===== config.mk =====
export PLATFORM = asap7
export DESIGN_NAME = outport_sw_allocator
export DESIGN_NICKNAME = d
export VERILOG_FILES = /design/src/rtl/outport_sw_allocator.sv
export SDC_FILE = /design/constraint.sdc
export NUM_CORES = 1
export LEC_CHECK = 0
export BUFFER_PORTS_ARGS = -buffer_cell BUFx2_ASAP7_75t_R
export CORE_ASPECT_RATIO = 1.1
export CORE_MARGIN = 3
export CORE_UTILIZATION = 25
export CORNER = WC
export CTS_CLUSTER_SIZE = 16
export DETAILED_ROUTE_END_ITERATION = 8
export PLACE_DENSITY_LB_ADDON = 0.05
export SLEW_MARGIN = 20
export SYNTH_ARGS = -nofsm -noshare
export SYNTH_HDL_FRONTEND = slang
export SYNTH_SLANG_ARGS = --single-unit

===== constraint.sdc =====
# times in ps, capacitances in fF
create_clock -name clk -period 1330 [get_ports clk]
set_clock_uncertainty 20 [all_clocks]
set_input_delay 199.5 -clock clk [delete_from_list [all_inputs] [get_ports clk]]
set_output_delay 199.5 -clock clk [all_outputs]
set_load 1 [all_outputs]

===== src/rtl/outport_sw_allocator.sv =====
`default_nettype none
// ============================================================================
// Module   : outport_sw_allocator
// Brief    : Round-robin wormhole switch allocator for a single output port,
//            gated by a downstream credit counter.
// Revision : 1.0
// ============================================================================
module outport_sw_allocator #(
    parameter int IN_PORTS  = 7,
    parameter int LOG_PORTS = 3,
    parameter int CREDITS   = 4,
    parameter int CREDIT_W  = 3
) (
    input  logic                 clk,
    input  logic                 rst_n,
    input  logic [IN_PORTS-1:0]  req,
    input  logic [IN_PORTS-1:0]  is_head,
    input  logic [IN_PORTS-1:0]  is_tail,
    input  logic                 credit_in,
    output logic [IN_PORTS-1:0]  grant,
    output logic [LOG_PORTS-1:0] grant_id,
    output logic                 grant_valid,
    output logic                 xfer,
    output logic [CREDIT_W-1:0]  credit_cnt,
    output logic                 credit_err
);

    localparam logic [CREDIT_W-1:0]  c_credit_max = CREDIT_W'(CREDITS);
    localparam logic [LOG_PORTS-1:0] c_rr_reset   = LOG_PORTS'(IN_PORTS - 1);
    localparam logic [IN_PORTS-1:0]  c_onehot_lsb = IN_PORTS'(1);

    typedef enum logic [0:0] {
        ST_IDLE   = 1'b0,
        ST_LOCKED = 1'b1
    } state_t;

    state_t                 r_state;
    state_t                 w_state_nxt;
    logic [IN_PORTS-1:0]    r_grant;
    logic [IN_PORTS-1:0]    w_grant_nxt;
    logic [LOG_PORTS-1:0]   r_grant_id;
    logic [LOG_PORTS-1:0]   w_grant_id_nxt;
    logic                   r_grant_valid;
    logic                   w_grant_valid_nxt;
    logic [LOG_PORTS-1:0]   r_rr_ptr;
    logic [LOG_PORTS-1:0]   w_rr_ptr_nxt;
    logic [CREDIT_W-1:0]    r_credit_cnt;
    logic [CREDIT_W-1:0]    w_credit_cnt_nxt;
    logic                   r_credit_err;
    logic                   w_credit_err_nxt;

    logic                   w_has_credit;
    logic [IN_PORTS-1:0]    w_eligible;
    logic                   w_owner_req;
    logic                   w_owner_tail;
    logic                   w_xfer;
    logic                   w_pick_found;
    logic [LOG_PORTS-1:0]   w_pick_id;
    int                     w_idx;

    assign w_has_credit = (r_credit_cnt != '0);
    assign w_owner_req  = req[r_grant_id];
    assign w_owner_tail = is_tail[r_grant_id];
    assign w_xfer       = r_grant_valid & w_owner_req & w_has_credit;

    // Only head flits may open a packet, and only when a downstream slot exists.
    generate
        for (genvar gi = 0; gi < IN_PORTS; gi++) begin : g_eligible
            assign w_eligible[gi] = req[gi] & is_head[gi] & w_has_credit;
        end
    endgenerate

    // Search starts one past the last owner, so that owner has lowest priority.
    always_comb begin
        w_pick_found = 1'b0;
        w_pick_id    = '0;
        w_idx        = 0;
        for (int k = 1; k <= IN_PORTS; k++) begin
            w_idx = (int'(r_rr_ptr) + k) % IN_PORTS;
            if (!w_pick_found && w_eligible[w_idx]) begin
                w_pick_found = 1'b1;
                w_pick_id    = LOG_PORTS'(w_idx);
            end
        end
    end

    always_comb begin
        w_state_nxt       = r_state;
        w_grant_nxt       = r_grant;
        w_grant_id_nxt    = r_grant_id;
        w_grant_valid_nxt = r_grant_valid;
        w_rr_ptr_nxt      = r_rr_ptr;
        case (r_state)
            ST_IDLE: begin
                if (w_pick_found) begin
                    w_state_nxt       = ST_LOCKED;
                    w_grant_nxt       = c_onehot_lsb << w_pick_id;
                    w_grant_id_nxt    = w_pick_id;
                    w_grant_valid_nxt = 1'b1;
                end
            end
            ST_LOCKED: begin
                // grant_id is kept after release; only grant/grant_valid drop.
                if (w_xfer && w_owner_tail) begin
                    w_state_nxt       = ST_IDLE;
                    w_grant_nxt       = '0;
                    w_grant_valid_nxt = 1'b0;
                    w_rr_ptr_nxt      = r_grant_id;
                end
            end
            default: begin
                w_state_nxt       = ST_IDLE;
                w_grant_nxt       = '0;
                w_grant_valid_nxt = 1'b0;
            end
        endcase
    end

    always_comb begin
        w_credit_cnt_nxt = r_credit_cnt;
        w_credit_err_nxt = r_credit_err;
        case ({w_xfer, credit_in})
            2'b10: w_credit_cnt_nxt = r_credit_cnt - CREDIT_W'(1);
            2'b01: begin
                if (r_credit_cnt == c_credit_max) begin
                    w_credit_err_nxt = 1'b1;
                end else begin
                    w_credit_cnt_nxt = r_credit_cnt + CREDIT_W'(1);
                end
            end
            default: w_credit_cnt_nxt = r_credit_cnt;
        endcase
    end

    always_ff @(posedge clk) begin
        if (!rst_n) begin
            r_state       <= ST_IDLE;
            r_grant       <= '0;
            r_grant_id    <= '0;
            r_grant_valid <= 1'b0;
            r_rr_ptr      <= c_rr_reset;
            r_credit_cnt  <= c_credit_max;
            r_credit_err  <= 1'b0;
        end else begin
            r_state       <= w_state_nxt;
            r_grant       <= w_grant_nxt;
            r_grant_id    <= w_grant_id_nxt;
            r_grant_valid <= w_grant_valid_nxt;
            r_rr_ptr      <= w_rr_ptr_nxt;
            r_credit_cnt  <= w_credit_cnt_nxt;
            r_credit_err  <= w_credit_err_nxt;
        end
    end

    assign grant       = r_grant;
    assign grant_id    = r_grant_id;
    assign grant_valid = r_grant_valid;
    assign xfer        = w_xfer;
    assign credit_cnt  = r_credit_cnt;
    assign credit_err  = r_credit_err;

endmodule
`default_nettype wire


# Word level (Yosys, flattened, before mapping)

Index checks and enable logic that the tools add are counted.

Add/sub/neg operators: 9
Divide/modulo/power cells: 7
Order comparisons: 8
Eq/ne operators: 6
Shift operators: 1
Muxes and demuxes: 50
Bitwise logic cells: 17
Reduce and logical (&&, ||, !) cells: 20

Operators with widths:

| cell                                                   | count |
|---|---|
| < comparator 32 x 5 -> 1 bit, second input constant    | 7 |
| remainder unit 32 x 4 -> 32 bit, second input constant | 7 |
| binary-select mux 1 bit (select 3 bit)                 | 9 |
| two-way mux 1 bit                                      | 27 |
| two-way mux 3 bit                                      | 8 |
| adder 3 x 3 -> 4 bit, second input constant            | 4 |
| AND 1 bit                                              | 16 |
| two-way mux 7 bit                                      | 2 |
| case mux 7 bit (2 select lines)                        | 1 |
| AND reduction 2 bit                                    | 5 |
| adder 3 x 2 -> 4 bit, second input constant            | 2 |
| logical AND 1 bit                                      | 7 |
| left shift 1 x 3 -> 7 bit, first input constant        | 1 |
| zero test 1 bit                                        | 6 |
| case mux 3 bit (2 select lines)                        | 1 |
| adder 3 x 1 -> 4 bit, second input constant            | 1 |
| < comparator 3 x 4 -> 1 bit, second input constant     | 1 |
| inequality test 2 bit, second input constant           | 2 |
| case mux 1 bit (2 select lines)                        | 2 |
| adder 3 x 1 -> 3 bit, second input constant            | 1 |
| == test 3 bit, second input constant                   | 1 |
| nonzero test 3 bit                                     | 1 |
| subtractor 3 x 1 -> 3 bit, second input constant       | 1 |
| == test 2 x 1 -> 1 bit, second input constant          | 1 |
| 4 further kinds                                        | 4 |

Register bits after elaboration: 19
Input bits: 24

# Logic depth before layout (Yosys ltp)

Gate-level depths: netlist (run 1).

Word-level depth: 27
Mapped depth: 14
Gate-level depth less buffers: 10

# Worst setup path before layout (run 1)

Ideal clock, no wire load.

Path type: input port to flip-flop
Start: input req[1]
End: register r_grant[5] (netlist: grant[5])
Arrival time: 696.1 ps
Slack: 586.6 ps
Stages on the path: 12
Path through: AND2x2 -> AO21x1 -> AO32x1 -> AO32x1 -> BUFx6f -> AOI211x1 -> AND3x1 -> AO221x1 -> OR4x1 -> AND4x1 -> AO32x1 -> BUFx3

Word-level cells in the longest chain between the ends: 27
Elaborated cells between the ends (all ways): 60

RTL lines:

| what                                                  | RTL line | text |
|---|---|---|
| start, declared                                       | 16       | `input logic [IN_PORTS-1:0] req,` |
| AND 1 bit (2 in series)                               | 69       | `assign w_eligible[gi] = req[gi] & is_head[gi] & w_has_credit;` |
| binary-select mux 1 bit (select 3 bit)                | 80       | `if (!w_pick_found && w_eligible[w_idx]) begin` |
| two-way mux 1 bit (implied by the code) (2 in series) | 80       |  |
| two-way mux 1 bit                                     | 80       |  |
| zero test 1 bit                                       | 80       |  |
| logical AND 1 bit                                     | 80       |  |
| two-way mux 1 bit                                     | 80       |  |
| zero test 1 bit                                       | 80       |  |
| [9 not listed]                                        | --       |  |
| logical AND 1 bit                                     | 80       |  |
| two-way mux 1 bit                                     | 80       |  |
| zero test 1 bit                                       | 80       |  |
| logical AND 1 bit                                     | 80       |  |
| two-way mux 3 bit                                     | 80       |  |
| left shift 1 x 3 -> 7 bit                             | 97       | `w_grant_nxt = c_onehot_lsb << w_pick_id;` |
| two-way mux 7 bit                                     | 95       | `if (w_pick_found) begin` |
| case mux 7 bit (2 select lines)                       | 93       | `case (r_state)` |
| end signal, assigned                                  | 146      | `r_grant <= w_grant_nxt;` |
| end, declared                                         | 39       | `logic [IN_PORTS-1:0] r_grant;` |

Several ways; a longest one is shown, not always the timed one. The select of a mux whose other input is x is not followed.
A chain may end at the register's enable or synchronous reset.

# Worst setup path after layout (run 1)

Start: register r_rr_ptr[0]
End: register r_grant[1] (netlist: grant[1])

Word-level cells in the longest chain between the ends: 27
Elaborated cells between the ends (all ways): 66

RTL lines:

| what                                                  | RTL line | text |
|---|---|---|
| start, declared                                       | 45       | `logic [LOG_PORTS-1:0] r_rr_ptr;` |
| start signal, assigned                                | 141      | `r_rr_ptr <= c_rr_reset;` |
| start signal, assigned                                | 149      | `r_rr_ptr <= w_rr_ptr_nxt;` |
| adder 3 x 1 -> 4 bit                                  | 79       | `w_idx = (int'(r_rr_ptr) + k) % IN_PORTS;` |
| remainder unit 32 x 4 -> 32 bit                       | 79       |  |
| binary-select mux 1 bit (select 3 bit)                | 80       |  |
| two-way mux 1 bit (implied by the code) (2 in series) | 80       |  |
| two-way mux 1 bit                                     | 80       |  |
| zero test 1 bit                                       | 80       |  |
| logical AND 1 bit                                     | 80       |  |
| two-way mux 1 bit                                     | 80       |  |
| [10 not listed]                                       | --       |  |
| logical AND 1 bit                                     | 80       |  |
| two-way mux 1 bit                                     | 80       |  |
| zero test 1 bit                                       | 80       |  |
| logical AND 1 bit                                     | 80       |  |
| two-way mux 3 bit                                     | 80       |  |
| left shift 1 x 3 -> 7 bit                             | 97       |  |
| two-way mux 7 bit                                     | 95       |  |
| case mux 7 bit (2 select lines)                       | 93       |  |

Several ways; a longest one is shown, not always the timed one. The select of a mux whose other input is x is not followed.

==> results.py, run 1 <==
metrics = {
    "status": {
        "outcome": "finished, final reports clean",
    },
    "timing": {
        "period_needed_ps": 875,
        "maxSlewHeadroom_pct": 33.6,
        "finalMaxSlewViolations": 0,
        "finalSetupViolations": 0,
        "period_share_pct": 65.8,
        "worst_pin_slew_ps": 212,
        "grt_setup_unrepaired": "no",
        "setup_slack_ps": 455,
        "setup_tns_ps": 0,
        "hold_slack_ps": 80.7,
        "hold_violations": 0,
        "fmax_mhz": 1140,
    },
    "setup_path": {
        "critPathTopFamily": "compound AO/OA/AOI/OAI gates",
        "arrival_ps": 929,
        "path_buf_inv": 1,
        "ff2ff_path_depth": 10,
        "rr_startpoint": "r_rr_ptr[0]$_SDFFE_PN0P_",
        "cp.depth": 10,
        "cpPeakStageDelay_ps": 177,
        "crit_top_cell": "AO221x1",
        "critPathLaunch": "r_rr_ptr[0]$_SDFFE_PN0P_",
        "crit_path_end": "grant[1]$_SDFFE_PN0P_",
        "critPathSlowestCell": "DFFHQNx2",
        "critPathKind": "reg2reg",
        "cp_cell_sequence": "INVx1, AO21x1, AO221x1, AO32x1, AOI211x1, AND3x1, AO221x1, OR4x1, AND4x1, AO33x2",
        "worstPathRequired_ps": 1384,
        "r2r-end": "grant[1]$_SDFFE_PN0P_",
        "ff2ff_setup_slack_ps": 455,
        "critPathLaunchType": "flop",
        "cp-end-kind": "flop",
        "critPathMaxFanout": 31,
    },
    "floorplan": {
        "die_y_um": 19.2,
        "rows": 47,
        "pin_count": 40,
        "core_area_um2": 151,
        "start_util_pct": 26.0,
        "die_x_um": 18.0,
        "dieArea_um2": 344,
    },
    "logic_synthesis": {
        "ys_warn_count": 1,
        "ys_async_sr_fraction_pct": 0,
        "ys_top_cells_by_count": "AND2x2, AO21x1, NAND2x1, INVx1, AND3x1",
        "synth_area_leader_cell": "DFFHQNx1",
        "syn_inst": 349,
        "syn_nets": 373,
        "synth_seq_area_share_pct": 14.1,
        "ys.flop_type": "DFFHQNx1",
        "synth.most_common_cell": "AND2x2",
        "ys_seq_elements": 19,
        "avgSynthCellArea_um2": 0.113,
        "synth.area.top_cells": "DFFHQNx1, AND2x2, AO21x1, NAND2x1, AND3x1",
        "synth_top_cell_area_share_pct": 14.1,
        "syn-cell-area_um2": 39.4,
        "synth_cell_types": 43,
    },
    "clock_tree": {
        "cts.sinks": 19,
        "cts_resized": 0,
        "h-tree-depth": 1,
        "clkSlewWorstSetupHoldPaths_ps": 36,
        "clockRootBuffer": "BUFx4",
        "post-cts-setup-buffers": 0,
        "numCtsBuffers": 3,
        "clockBufferDepth": 2,
        "cts_tree": "built",
        "worstSkewPairLatency_ps": 77,
        "ctsHoldBuffers": 0,
    },
    "routing": {
        "wl_um": 1220,
        "drtPass1Iterations": 4,
        "drtIter0Drc": 80,
        "antenna_left": 0,
        "drc": 0,
        "avgRoutedWirePerCell_um": 2.65,
        "via_count": 3330,
        "viasPerCell": 7.24,
    },
    "layout": {
        "drive_gt1_share_pct": 39.6,
        "final_util_pct": 28.4,
        "final_nets": 391,
        "diodes": 0,
        "syn2layout_area_growth_pct": 8.95,
        "final_cell_count_no_fill": 460,
    },
    "min_path": {
        "hold_class": "reg2reg",
    },
    "pwr": {
        "swShare_pct": 45.9,
        "p_int_w": 0.0000776,
        "combPwrFrac_pct": 73.2,
        "clkPwrFrac_pct": 7.2,
        "ir_worst_vdd_mv": 0.652,
        "power_density_nw_per_um2": 3360,
        "power.switching_w": 0.0000662,
        "power_frac_seq_pct": 19.6,
        "leakage_nw": 520,
    },
    "grt": {
        "grt_pass1_wl_um": 1800,
        "gr-total-overflow": 0,
        "grt_pass1_vias": 3027,
        "gr-usage-all-layers_pct": 4.16,
        "grt_max_degree": 32,
    },
    "place": {
        "dp_hpwl_um": 975,
        "port_buffers": 39,
        "place_congestion": 0.554,
        "dpl_worst_slack_ps": 464,
        "dp_cells": 456,
    },
    "flow_run": {
        "maxCapViolCount": 0,
    },
}
==> area by class of cell <==
class                   instances  area, um^2
repair buffers                 41        2.99
fillers                       763         109
clock buffers                   4       0.510
well taps                      94        2.74
multi-input cells             275        29.9
inverters                      27        1.20
flip-flops and latches         19        5.57
==> per-stage QoR <==
stage	area, um^2	power (W)
6_report	42.9	0.000144
5_1_grt	42.9	0.000151
4_1_cts	42.9	0.000146
3_5_place_dp	42.4	0.000135
3_3_place_gp	42.4	0.000137
2_1_floorplan	39.4	0.000123
==> power groups by stage <==
stage	registers (W)	logic, W	clock network [W]
global route	0.0000290	0.000111	0.0000110
detailed placement	0.0000290	0.000106	0
global placement	0.0000291	0.000108	0
floorplan	0.0000253	0.0000975	0
CTS	0.0000285	0.000107	0.0000106
finish	0.0000284	0.000106	0.0000104
==> flip-flops by register name (all words and copies together), names as in the netlist <==
register and count:
r_rr_ptr 3, grant_valid 1, r_state 1, grant 7, credit_cnt 3, grant_id 3, credit_err 1
==> worst reg2reg max path, stage by stage, from the launching register on <==
cell,delay [ps]
DFFHQNx2,177
INVx1,148
AO21x1,60
AO221x1,40
AO32x1,79
AOI211x1,81
AND3x1,48
AO221x1,48
OR4x1,72
AND4x1,41
AO33x2,59
==> metal layers <==
metal | track usage (%) | vias to the layer above | wire, um
M1 | - | 1312 | -
M2 | 8.93 | 1843 | 492
M3 | 8.47 | 149 | 596
M4 | 1.92 | 26 | 100
M5 | 0.722 | 0 | 31
M6 | 0 | 0 | 0
M7 | 0 | - | 0
==> worst min-delay path by stage <==
| stage | from | end | cells after the start |
|---|---|---|---|
| floorplan | grant[0]$_SDFFE_PN0P_ | grant[0]$_SDFFE_PN0P_ | 2 |
| global placement | grant[2]$_SDFFE_PN0P_ | grant[2]$_SDFFE_PN0P_ | 2 |
| detailed placement | grant[0]$_SDFFE_PN0P_ | grant[0]$_SDFFE_PN0P_ | 2 |
| CTS | grant[0]$_SDFFE_PN0P_ | grant[0]$_SDFFE_PN0P_ | 2 |
| global route | grant[2]$_SDFFE_PN0P_ | grant[2]$_SDFFE_PN0P_ | 2 |
| finish | grant[2]$_SDFFE_PN0P_ | grant[2]$_SDFFE_PN0P_ | 2 |
==> cells in the final DEF, fill, tap and decap left out, drive strengths merged, types with 2 or more instances in the layout <==
cell    instances
BUF            45
OR4             9
OR3            14
NAND3           5
OA33            2
OA211          13
AOI21           9
AO31            2
AOI221          2
AND2           40
OR5             2
OR2             8
INV            27
OAI21           5
NAND2          28
AO211           2
AOI211          4
XNOR2           6
AO32           13
AO21           31
AND3           22
AO221           5
NOR2           11
AOI22           7
OA31            5
DFFHQN         19
OA21           14
NOR3            3
AND4            8
==> cells by family (layout without fill, tap and decap cells) <==
kind of cell | after synthesis | in the layout | share of synthesized area (%)
buf+inv | 55 | 72 | 9.99
flops | 19 | 19 | 14.1
simple gates | 151 | 151 | 36.5
compound gates | 117 | 117 | 36.6
xor+xnor | 7 | 7 | 2.85
(Power assumes the default switching activity.)
==> inputs of run 2 (changes only) <==
--- a/config.mk
+++ b/config.mk
@@ -5,6 +5,7 @@
 export SDC_FILE = /design/constraint.sdc
 export NUM_CORES = 1
 export LEC_CHECK = 0
+export ABC_AREA = 1
 export BUFFER_PORTS_ARGS = -buffer_cell BUFx2_ASAP7_75t_R
 export CORE_ASPECT_RATIO = 1.1
 export CORE_MARGIN = 3
==> constraint.sdc (replaced) <==
# times in ps, capacitances in fF
create_clock -name clk -period 890 [get_ports clk]
set_clock_uncertainty 20 [all_clocks]
set_input_delay 133.5 -clock clk [delete_from_list [all_inputs] [get_ports clk]]
set_output_delay 133.5 -clock clk [all_outputs]
set_load 1 [all_outputs]
==> results.py, run 2 <==
metrics = {
    "place": {
        "dpl_cell_area_um2": 48.0,
        "place_congestion": 0.528,
        "dp_hpwl_um": 1020,
        "port_buffers": 39,
        "dpl_worst_slack_ps": 94.4,
    },
    "setup_path": {
        "worstPathRequired_ps": 924,
        "critPathMaxFanout": 9,
        "critPathLaunchType": "flop",
        "cp_cell_sequence": "NAND2x1, NAND2x2, INVx1, NAND2x1, OAI21x1, OAI21x1, NAND3x2, NOR2x2, NAND3x2, NOR2x2, AO21x1, AND2x4, NAND2x1, AOI21x1",
        "critPathSlowestCell": "DFFHQNx1",
        "critPathTopFamily": "simple AND/OR/NAND/NOR gates",
        "critPathKind": "reg2reg",
        "path_buf_inv": 1,
        "crit_top_cell": "NAND2x1",
        "cpPeakStageDelay_ps": 160,
        "arrival_ps": 825,
        "cp-end-kind": "flop",
    },
    "logic_synthesis": {
        "syn_nets": 426,
        "ys_seq_elements": 19,
        "synth_cell_types": 31,
        "synth_seq_area_share_pct": 12.7,
        "syn_inst": 402,
        "avgSynthCellArea_um2": 0.109,
        "syn-cell-area_um2": 43.8,
        "ys.flop_type": "DFFHQNx1",
        "ys_async_sr_fraction_pct": 0,
        "ys_warn_count": 1,
        "synth.area.top_cells": "NAND2x1, DFFHQNx1, NOR2x1, OAI21x1, AOI21x1",
        "synth_top_cell_area_share_pct": 14.0,
        "synth_area_leader_cell": "NAND2x1",
        "ys_top_cells_by_count": "NAND2x1, INVx1, NOR2x1, OAI21x1, AOI21x1",
        "synth.most_common_cell": "NAND2x1",
    },
    "timing": {
        "setup_slack_ps": 98.9,
        "hold_violations": 0,
        "finalSetupViolations": 0,
        "hold_slack_ps": 74.4,
        "worst_pin_slew_ps": 191,
        "maxSlewHeadroom_pct": 40.2,
        "setup_tns_ps": 0,
        "fmax_mhz": 1260,
        "period_share_pct": 88.9,
        "grt_setup_unrepaired": "no",
        "period_needed_ps": 791,
        "finalMaxSlewViolations": 0,
    },
    "clock_tree": {
        "ctsHoldBuffers": 0,
        "cts_resized": 0,
        "post-cts-setup-buffers": 0,
        "h-tree-depth": 1,
        "clockBufferDepth": 2,
        "cts.sinks": 19,
        "cts_tree": "built",
        "clkSlewWorstSetupHoldPaths_ps": 37,
        "worstSkewPairLatency_ps": 76,
        "numCtsBuffers": 3,
        "clockRootBuffer": "BUFx4",
    },
    "layout": {
        "diodes": 0,
        "drive_gt1_share_pct": 25.9,
        "final_area_um2": 48.5,
        "layout_common_cells": "NAND2x1, INVx1, NOR2x1",
        "largest_reg_flops": 7,
        "final_util_pct": 28.5,
        "final_nets": 461,
        "final_common_cell": "NAND2x1",
        "syn2layout_area_growth_pct": 10.7,
    },
    "grt": {
        "grt_pass1_vias": 3216,
        "grt_max_degree": 12,
        "gr-usage-all-layers_pct": 3.88,
        "gr-total-overflow": 0,
        "grt_pass1_wl_um": 1790,
    },
    "pwr": {
        "leakage_nw": 548,
        "power_density_nw_per_um2": 6320,
        "ir_worst_vdd_mv": 1.10,
    },
    "floorplan": {
        "die_x_um": 18.6,
        "pin_count": 40,
        "die_y_um": 19.9,
        "start_util_pct": 25.8,
        "rows": 50,
        "core_area_um2": 170,
        "dieArea_um2": 370,
    },
    "routing": {
        "via_count": 3274,
        "avgRoutedWirePerCell_um": 2.20,
        "viasPerCell": 6.11,
        "drtPass1Iterations": 4,
        "antenna_left": 0,
        "drtIter0Drc": 58,
        "wl_um": 1180,
        "drc": 0,
    },
    "min_path": {
        "hold_class": "reg2reg",
    },
    "flow_run": {
        "maxCapViolCount": 0,
    },
    "status": {
        "outcome": "finished, final reports clean",
    },
}
## run 2: report_power, final
part | leakage (nW) | switching [W] | internal (W)
registers | 53.4 | 0.00000850 | 0.0000330
clock network | 9.19 | 0.00000685 | 0.00000844
logic | 485 | 0.000162 | 0.0000866
total | 548 | 0.000177 | 0.000128
## run 2: cell type report
class | instances | area (um^2)
fillers | 859 | 121
multi-input cells | 309 | 33.5
flip-flops and latches | 19 | 5.54
repair buffers | 44 | 3.21
well taps | 100 | 2.92
inverters | 60 | 2.81
clock buffers | 4 | 0.510
## run 2: routing by layer
layer	global-route usage [%]	routed length (um)	up-vias
M7	0	0	-
M3	8.15	584	100
M4	1.36	76	29
M5	1.46	66	2
M6	0	0	2
M1	-	-	1364
M2	7.79	451	1777
## run 2: worst paths after layout
kind / slack [ps] / end / depth (start not counted) / from
min reg2reg: 74 / grant_valid$_SDFFE_PN0P_ / 1 / r_state$_SDFF_PN0_
max: 99 / grant[5]$_SDFFE_PN0P_ / 14 / r_rr_ptr[1]$_SDFFE_PN1P_
min: 74 / grant_valid$_SDFFE_PN0P_ / 1 / r_state$_SDFF_PN0_
max reg2reg: 99 / grant[5]$_SDFFE_PN0P_ / 14 / r_rr_ptr[1]$_SDFFE_PN1P_
## run 2: stage by stage
stage | instances | total power, W
global route | 536 | 0.000324
detailed placement | 532 | 0.000295
finish | 536 | 0.000306
CTS | 536 | 0.000311
floorplan | 402 | 0.000267
global placement | 532 | 0.000297
## run 2: worst reg2reg max path: stages (launching register included)
cell and delay [ps]:
DFFHQNx1 160, NAND2x1 63, NAND2x2 51, INVx1 33, NAND2x1 33, OAI21x1 24
OAI21x1 52, NAND3x2 39, NOR2x2 46, NAND3x2 34, NOR2x2 41, AO21x1 73
AND2x4 60, NAND2x1 23, AOI21x1 19
## run 2: cells by family (layout without fill, tap and decap cells)
group / count (synthesis) / count (layout) / share of synthesized area, %
AOI/OAI and AO/OA: 114 / 114 / 29.4
xor gates and xnor gates: 5 / 5 / 1.83
buffers and inverters: 74 / 108 / 10.9
DFF: 19 / 19 / 12.7
and+or+nand+nor: 190 / 190 / 45.3
